`config.mk`:
```
export PLATFORM = asap7
export DESIGN_NAME = xbar_push_arbiter
export DESIGN_NICKNAME = d
export VERILOG_FILES = /design/src/rtl/xbar_push_arbiter.sv
export SDC_FILE = /design/constraint.sdc
export NUM_CORES = 1
export LEC_CHECK = 0
export BUFFER_PORTS_ARGS = -buffer_cell BUFx2_ASAP7_75t_R
export CAP_MARGIN = 40
export CELL_PAD_IN_SITES_DETAIL_PLACEMENT = 1
export CELL_PAD_IN_SITES_GLOBAL_PLACEMENT = 2
export CORE_ASPECT_RATIO = 1.4
export CORE_MARGIN = 0.5
export CORE_UTILIZATION = 21
export CORNER = WC
export DETAILED_ROUTE_END_ITERATION = 12
export PLACE_DENSITY_LB_ADDON = 0.1
export REMOVE_ABC_BUFFERS = 1
export SLEW_MARGIN = 20
export SYNTH_ARGS = -nofsm -noshare
export SYNTH_HDL_FRONTEND = slang
export SYNTH_SLANG_ARGS = --single-unit
```
`constraint.sdc`:
```
# times in ps, capacitances in fF
create_clock -name clk -period 545 [get_ports clk]
set_input_delay 54.5 -clock clk [delete_from_list [all_inputs] [get_ports clk]]
set_output_delay 54.5 -clock clk [all_outputs]
set_load 2 [all_outputs]
```
`src/rtl/xbar_push_arbiter.sv`:
```
// Round-robin, packet-locked arbiter feeding the tx side of one crossbar-output FIFO.
// A grant is held from first beat to last beat, or until the stall watchdog frees it.
module xbar_push_arbiter #(
  parameter int NUM_REQ     = 4,
  parameter int DATA_WIDTH  = 32,
  parameter int STALL_LIMIT = 16,
  localparam int GW = $clog2(NUM_REQ)
) (
  input  logic                          clk,
  input  logic                          rst,
  input  logic [NUM_REQ-1:0]            req_valid,
  input  logic [NUM_REQ*DATA_WIDTH-1:0] req_data,
  input  logic [NUM_REQ-1:0]            req_last,
  output logic [NUM_REQ-1:0]            req_ready,
  output logic                          fifo_push,
  output logic [DATA_WIDTH-1:0]         fifo_data,
  input  logic                          fifo_full,
  output logic [GW-1:0]                 grant_id,
  output logic                          busy,
  output logic                          stall_release
);

  localparam int CW = (STALL_LIMIT > 1) ? $clog2(STALL_LIMIT) : 1;
  localparam logic [CW-1:0] LIMIT_M1 = CW'(STALL_LIMIT - 1);

  typedef enum logic {S_IDLE, S_BURST} state_t;

  state_t              state_q;
  logic [GW-1:0]       grant_q;
  logic [GW-1:0]       last_grant_q;
  logic [GW-1:0]       grant_d;
  logic [CW-1:0]       stall_cnt_q;
  logic                stall_rel_q;
  logic [DATA_WIDTH-1:0] data_arr [NUM_REQ];
  logic                own_valid;
  logic                own_last;

  // First set bit strictly after 'last', wrapping; the nearest candidate wins.
  function automatic logic [GW-1:0] rr_pick(input logic [NUM_REQ-1:0] v,
                                            input logic [GW-1:0]      last);
    logic [GW-1:0] pick;
    logic [GW-1:0] cand;
    pick = last;
    for (int i = NUM_REQ; i >= 1; i--) begin
      cand = GW'((int'(last) + i) % NUM_REQ);
      if (v[cand]) pick = cand;
    end
    return pick;
  endfunction

  function automatic logic [CW-1:0] sat_inc(input logic [CW-1:0] v);
    return (v == LIMIT_M1) ? v : v + CW'(1);
  endfunction

  for (genvar gi = 0; gi < NUM_REQ; gi++) begin : g_unpack
    assign data_arr[gi] = req_data[gi*DATA_WIDTH +: DATA_WIDTH];
  end

  assign own_valid     = req_valid[grant_q];
  assign own_last      = req_last[grant_q];
  assign grant_d       = rr_pick(req_valid, last_grant_q);
  assign busy          = (state_q == S_BURST);
  assign fifo_push     = busy & own_valid & ~fifo_full;
  assign fifo_data     = data_arr[grant_q];
  assign grant_id      = grant_q;
  assign stall_release = stall_rel_q;

  always_comb begin
    req_ready = '0;
    if (busy) req_ready[grant_q] = ~fifo_full;
  end

  always_ff @(posedge clk or posedge rst) begin
    if (rst) begin
      state_q      <= S_IDLE;
      grant_q      <= '0;
      last_grant_q <= GW'(NUM_REQ - 1);
      stall_cnt_q  <= '0;
      stall_rel_q  <= 1'b0;
    end else begin
      stall_rel_q <= 1'b0;
      case (state_q)
        S_IDLE: begin
          if (|req_valid) begin
            grant_q     <= grant_d;
            state_q     <= S_BURST;
            stall_cnt_q <= '0;
          end
        end
        S_BURST: begin
          // A full FIFO freezes grant and watchdog alike; backpressure is not a stall.
          if (!fifo_full) begin
            if (own_valid) begin
              stall_cnt_q <= '0;
              if (own_last) begin
                state_q      <= S_IDLE;
                last_grant_q <= grant_q;
              end
            end else if (stall_cnt_q == LIMIT_M1) begin
              state_q      <= S_IDLE;
              last_grant_q <= grant_q;
              stall_rel_q  <= 1'b1;
            end else begin
              stall_cnt_q <= sat_inc(stall_cnt_q);
            end
          end
        end
        default: state_q <= S_IDLE;
      endcase
    end
  end

endmodule

```
**Yosys cells after proc, flatten, opt, wreduce, memory -nomap -nowiden**

Index checks and enable logic that the tools add are counted.
W data, S select, Z words.

- Bits in registers: 10
- Output and inout port bits: 41
- Input port bits: 139
- Word-level logic and storage cells: 74

- Bitwise operators: 6
- Order comparisons: 7
- Add/sub/neg operators: 5
- Equal/unequal tests: 5
- Muxes and demuxes: 40
- Reduce and logical (&&, ||, !) cells: 6

Operator list:

| cell | count |
|---|---|
| $bmux W32 S2 | 1 |
| $mux W32 | 2 |
| $mux W4 | 5 |
| $mux W1 | 16 |
| $lt A2 B3 Y1 const B | 5 |
| $mux W2 | 7 |
| $bmux W1 S2 | 6 |
| $pmux W4 S2 | 1 |
| $add A2 B1 Y2 const B | 2 |
| $add A2 B2 Y2 const B | 2 |
| $add A4 B1 Y4 const B | 1 |
| $and A4 B4 Y4 | 1 |
| $eq A4 B4 Y1 const B | 1 |
| $ne A2 B2 Y1 const B | 2 |
| $reduce_and A4 Y1 | 1 |
| $reduce_or A4 Y1 | 1 |
| $ge A3 B3 Y1 const B | 1 |
| $ne A3 B3 Y1 const B | 1 |
| $not A2 Y3 | 1 |
| $reduce_and A3 Y1 | 1 |
| $and A1 B1 Y1 | 2 |
| $demux W1 S2 | 1 |
| $ge A2 B1 Y1 const B | 1 |
| $ne A2 B1 Y1 const B | 1 |
| other kinds (5) | 6 |

**Depth between registers and ports, before layout**

- Depth after elaboration: 7
- Gate-level depth with buffers: 6
- Depth with buffers taken out: 5

**Least setup slack after synthesis**

Ideal clock, no wire load.

- Path kind: reg2out
- Start point: register grant_q[1] (netlist: grant_id[1])
- End point: output fifo_data[15]
- Path slack: 129.9 ps
- Path buffers: 3
- Arrival: 360.6 ps
- Required time: 490.5 ps
- Cell stages (with the launch flop): 7
- Cell sequence: DFFASRHQNx1 BUFx6f BUFx2 BUFx2 AND2x2 AO21x1 OA21x2

- Cells in the longest elaborated chain, start to end: 4

Ends and longest elaborated chain:

| element | line | source |
|---|---|---|
| start: declaration | 29 | `logic [GW-1:0] grant_q;` |
| start signal: assignment | 85 | `grant_q <= grant_d;` |
| $not A2 Y3 (not written as such) | 64 | `assign fifo_data = data_arr[grant_q];` |
| $bmux W32 S2 | 64 |  |
| $mux W32 (not written as such) (2 in series) | 64 |  |
| end: declaration | 16 | `output logic [DATA_WIDTH-1:0] fifo_data,` |

No other way between the ends. The select of a mux whose other input is x is not followed.

**Final worst setup path**

- Start point: register grant_q[1] (netlist: grant_id[1])
- End point: output fifo_data[14]

Same word-level chain as after synthesis.

==> flow_results.org <==
** STA
- Total count of max-transition violations in the final report :: 0
- Measured against its own limit, the worst slew margin works out to a little over two fifths.
- RSZ-0062 raised after global routing :: false
- Finish-stage setup viols :: 0
- Worst-case clock skew :: 2.650 ps
- Final hold viol count :: 0
- WHS :: 20.16 ps
- The smallest clock period supported by the final layout is computed as 520.1 ps.
- Pin slew with the least headroom to its limit :: 181.0 ps
- Post-route clock period utilization :: 95.43%
- Maximum frequency from static timing analysis :: slightly below 2000 MHz
- Final worst setup slack :: 24.91 ps

** Die
- The die covers roughly 170 µm².
- The core region is 140.3 µm².
- The die is 15.10 µm tall.
- Once the floorplan was initialized, standard cells occupied 21.27% of the core.
- From left edge to right edge, the die measures between 10 and 15 µm.
- In this run the core area contains 52 standard-cell rows.
- Number of primary I/O pins :: 180

** Pwr
- For this design the static power due to leakage is 541.1 nW.
- Overall power :: 390.8 µW
- Internal power :: 226.9 µW
- In this run the power density over the cells is ~8500 nW/µm².
- Portion of total power attributed to sequential cells :: 8.6%
- Switching portion of total power :: 41.79%
- Combinational cells account for 86.6% of the total power.
- Largest voltage drop on the vdd net :: 2077 µV
- Per report_power, the clock group accounts for around 4.8% of the total.
- Summed over all nets, the switching power comes to 163.3 µW.

** Hold path
- The path class of the tightest hold or removal check is input port to asynchronous set/reset pin.

** Critical path
- Among the stages of the critical path, the cell type that occurs most often is BUFx6f_ASAP7_75t_R.
- Slowest stage delay, CP :: about 120 ps
- Crit start category :: flip-flop
- Critical-path maximum fanout :: 26
- Broken down by cell family, the worst path's largest delay share belongs to buffers and inverters.
- WS Path Type :: flip-flop to output pin
- On the critical path, the stage with the largest delay is an instance of DFFASRHQNx1_ASAP7_75t_R.
- Data arrival time of the worst path :: between 400 and 500 ps
- The critical path runs through a total of 7 cells.
- Cell breakdown of the critical path :: BUFx6f > BUFx6f > AND2x2 > AO21x1 > OR2x2 > OA21x2 > BUFx2
- STA classifies the critical path endpoint as an output pin.
- Req. time, crit path :: 491 ps
- The number of buffers and inverters on the critical path is 3.
- Measured in cells, the most critical reg-to-reg path has a length of 6.

** Place
- Before CTS, the worst setup slack after placement is 88.68 ps.
- IO buf count :: 179
- The congestion estimate from routability-driven global placement came to approximately 0.54.
- In this run, placement finished with an instance count of 579.
- After legalization and detailed placement, the total HPWL measured 891.8 µm.
- Area after DPL :: 45.33 µm²

** Synthesis
- Share of flip-flops with an asynchronous set or reset after synthesis :: 100.0%
- By count the netlist is led by AO21x1_ASAP7_75t_R, AND2x2_ASAP7_75t_R, OA21x2_ASAP7_75t_R, OR2x2_ASAP7_75t_R, BUFx2_ASAP7_75t_R.
- Leading cell type by number of instances after synthesis :: AO21x1_ASAP7_75t_R
- Yosys top cell area share :: 20.53%
- After synthesis, the mean cell area works out to between 0.09 and 0.1 µm².
- In this run, synthesis produced a sequential element count of 10.
- By area the synthesized netlist is led by AO21x1_ASAP7_75t_R, AND2x2_ASAP7_75t_R, OA21x2_ASAP7_75t_R.
- The largest total area in the synthesized netlist belongs to AO21x1_ASAP7_75t_R.
- Main flop type after synthesis :: DFFASRHQNx1_ASAP7_75t_R
- Post-Synthesis Cells :: about 300
- In this run the cell area of the synthesized design comes to just under 30 µm².
- After synthesis, flip-flops and latches occupy 12.71% of the total area.
- Synth unique cells :: 24
- Number of warnings printed during yosys synthesis :: 1

** Status
- The run finished with clean final reports.

** GRT
- Entering global routing, the biggest net connects 37 pins.
- The first global-routing pass estimated around 1700 µm of wire.
- Total grt overflow :: 0
- Overall routing resource usage :: under 10%
- The via count of the first global-routing pass came to 3737.

** Layout
- At the end of the flow, the number of nets in the layout was ~620.
- After filler insertion, the fill cell instance count of the layout stands at around 970.
- Number of standard cells in the final layout excluding fillers :: 585
- Area growth from synthesis to layout :: 54.06%
- Fraction of layout instances using a drive strength above 1 :: 70.48%
- The finished cells cover 45.96 µm².
- The repair_antennas step left the layout with diodes totalling 0.

** CTS
- TritonCTS Buffers :: 3
- Clock slew at reported path FFs :: around 23 ps
- Clk root buf :: BUFx4_ASAP7_75t_R
- CTS hold repair buffers :: 0
- After clock tree synthesis, the repair step resized 0 gates.
- TritonCTS clock tree :: built
- Counting every sink on the clock net gives 10.
- Buffers from clock root to sink, at most :: 2
- Number of setup buffers added after CTS :: 0
- Skew-Pair Late Insertion Delay :: 68 ps
- In this run the number of H-tree levels came out at 1.

** Routing
- Residual DRC :: 0
- In this run, the number of DRC markers left after iteration 0 of detailed routing was 32.
- Routed length per instance :: 1.815 µm
- Vias :: 3300
- Wire length reported by the detailed router :: 1062 µm
- In the routed layout, each cell is associated on average with a via count of 5.641.
- Antenna Violating Nets Remaining :: 0
- Before antenna repair, the detailed router went through 2 iterations.

** Run
- Max-Cap Viols :: 0
## cell type report
| type | count | area, µm² | share of cell area, % |
|---|---|---|---|
| multi-input combinational | 250 | 23.28 | 50.67 |
| inverter | 18 | 0.8311 | 1.808 |
| clock buffer | 4 | 0.4811 | 1.047 |
| sequential | 10 | 3.791 | 8.249 |
| tap | 104 | 3.033 | 6.599 |
| timing repair buffer | 189 | 14.10 | 30.68 |
| tie | 10 | 0.4374 | 0.9518 |
## cell usage in the layout (no fill, tap or decap), types with 2 or more instances in the layout
cell                     count
AO22x1_ASAP7_75t_R           2
BUFx2_ASAP7_75t_R          183
OR3x1_ASAP7_75t_R            5
AND4x1_ASAP7_75t_R           2
AND2x2_ASAP7_75t_R          67
BUFx4_ASAP7_75t_R            3
AO211x2_ASAP7_75t_R          2
OR2x2_ASAP7_75t_R           33
AO21x1_ASAP7_75t_R          70
OR4x1_ASAP7_75t_R            3
NOR2x1_ASAP7_75t_R           5
BUFx3_ASAP7_75t_R            2
OAI21x1_ASAP7_75t_R          2
OA211x2_ASAP7_75t_R          4
NAND2x1_ASAP7_75t_R          6
AND3x1_ASAP7_75t_R           5
BUFx6f_ASAP7_75t_R           4
OA21x2_ASAP7_75t_R          38
TIEHIx1_ASAP7_75t_R         10
INVx1_ASAP7_75t_R           16
AOI21x1_ASAP7_75t_R          3
DFFASRHQNx1_ASAP7_75t_R     10
## path summary, 6_finish.rpt
path                                 from         endpoint  slack (ps)
setup / recovery              grant_id[1]    fifo_data[14]          25
hold / removal                        rst      grant_id[0]          20
setup reg to reg              grant_id[1]  last_grant_q[0]         119
hold reg to reg            stall_cnt_q[3]   stall_cnt_q[3]         113
max in group asynchronous             rst  last_grant_q[0]         453
min in group clk                fifo_full   stall_cnt_q[3]          49
## routing by layer
metal  GRT usage (%)  wire length (µm)  share of wire (%)
M2             13.14               323                 30
M3             15.41               496                 47
M4             4.121               111                 10
M5             5.199               130                 12
M6                 0                 0                  0
M7                 0                 0                  0
## power by group through the flow
stage	clock (mW)	sequential (mW)	combinational (mW)
CTS	0.0189	0.0344	0.343
finish	0.0186	0.0337	0.338
global placement	0	0.0347	0.341
global route	0.0196	0.0345	0.358
detailed placement	0	0.0348	0.341
floorplan	0	0.0486	0.238
## metrics by stage
stage	TNS, ps	util [%]
floorplan	-13658	-
global placement	0	32.32
detailed placement	0	32.32
CTS	0	32.66
global route	0	32.77
finish	0	32.77
## state kept, by name (all words and copies together), names as in the netlist
name	flops
grant_id	2
busy	1
last_grant_q	2
stall_release	1
stall_cnt_q	4
## logic make-up after synthesis
kind of cell | share of synthesized area [%]
flops | 12.71
simple gates | 37.19
compound gates | 40.86
buf+inv | 9.091
other cells | 0.1466
No activity file was read; power rests on OpenSTA's default activity.
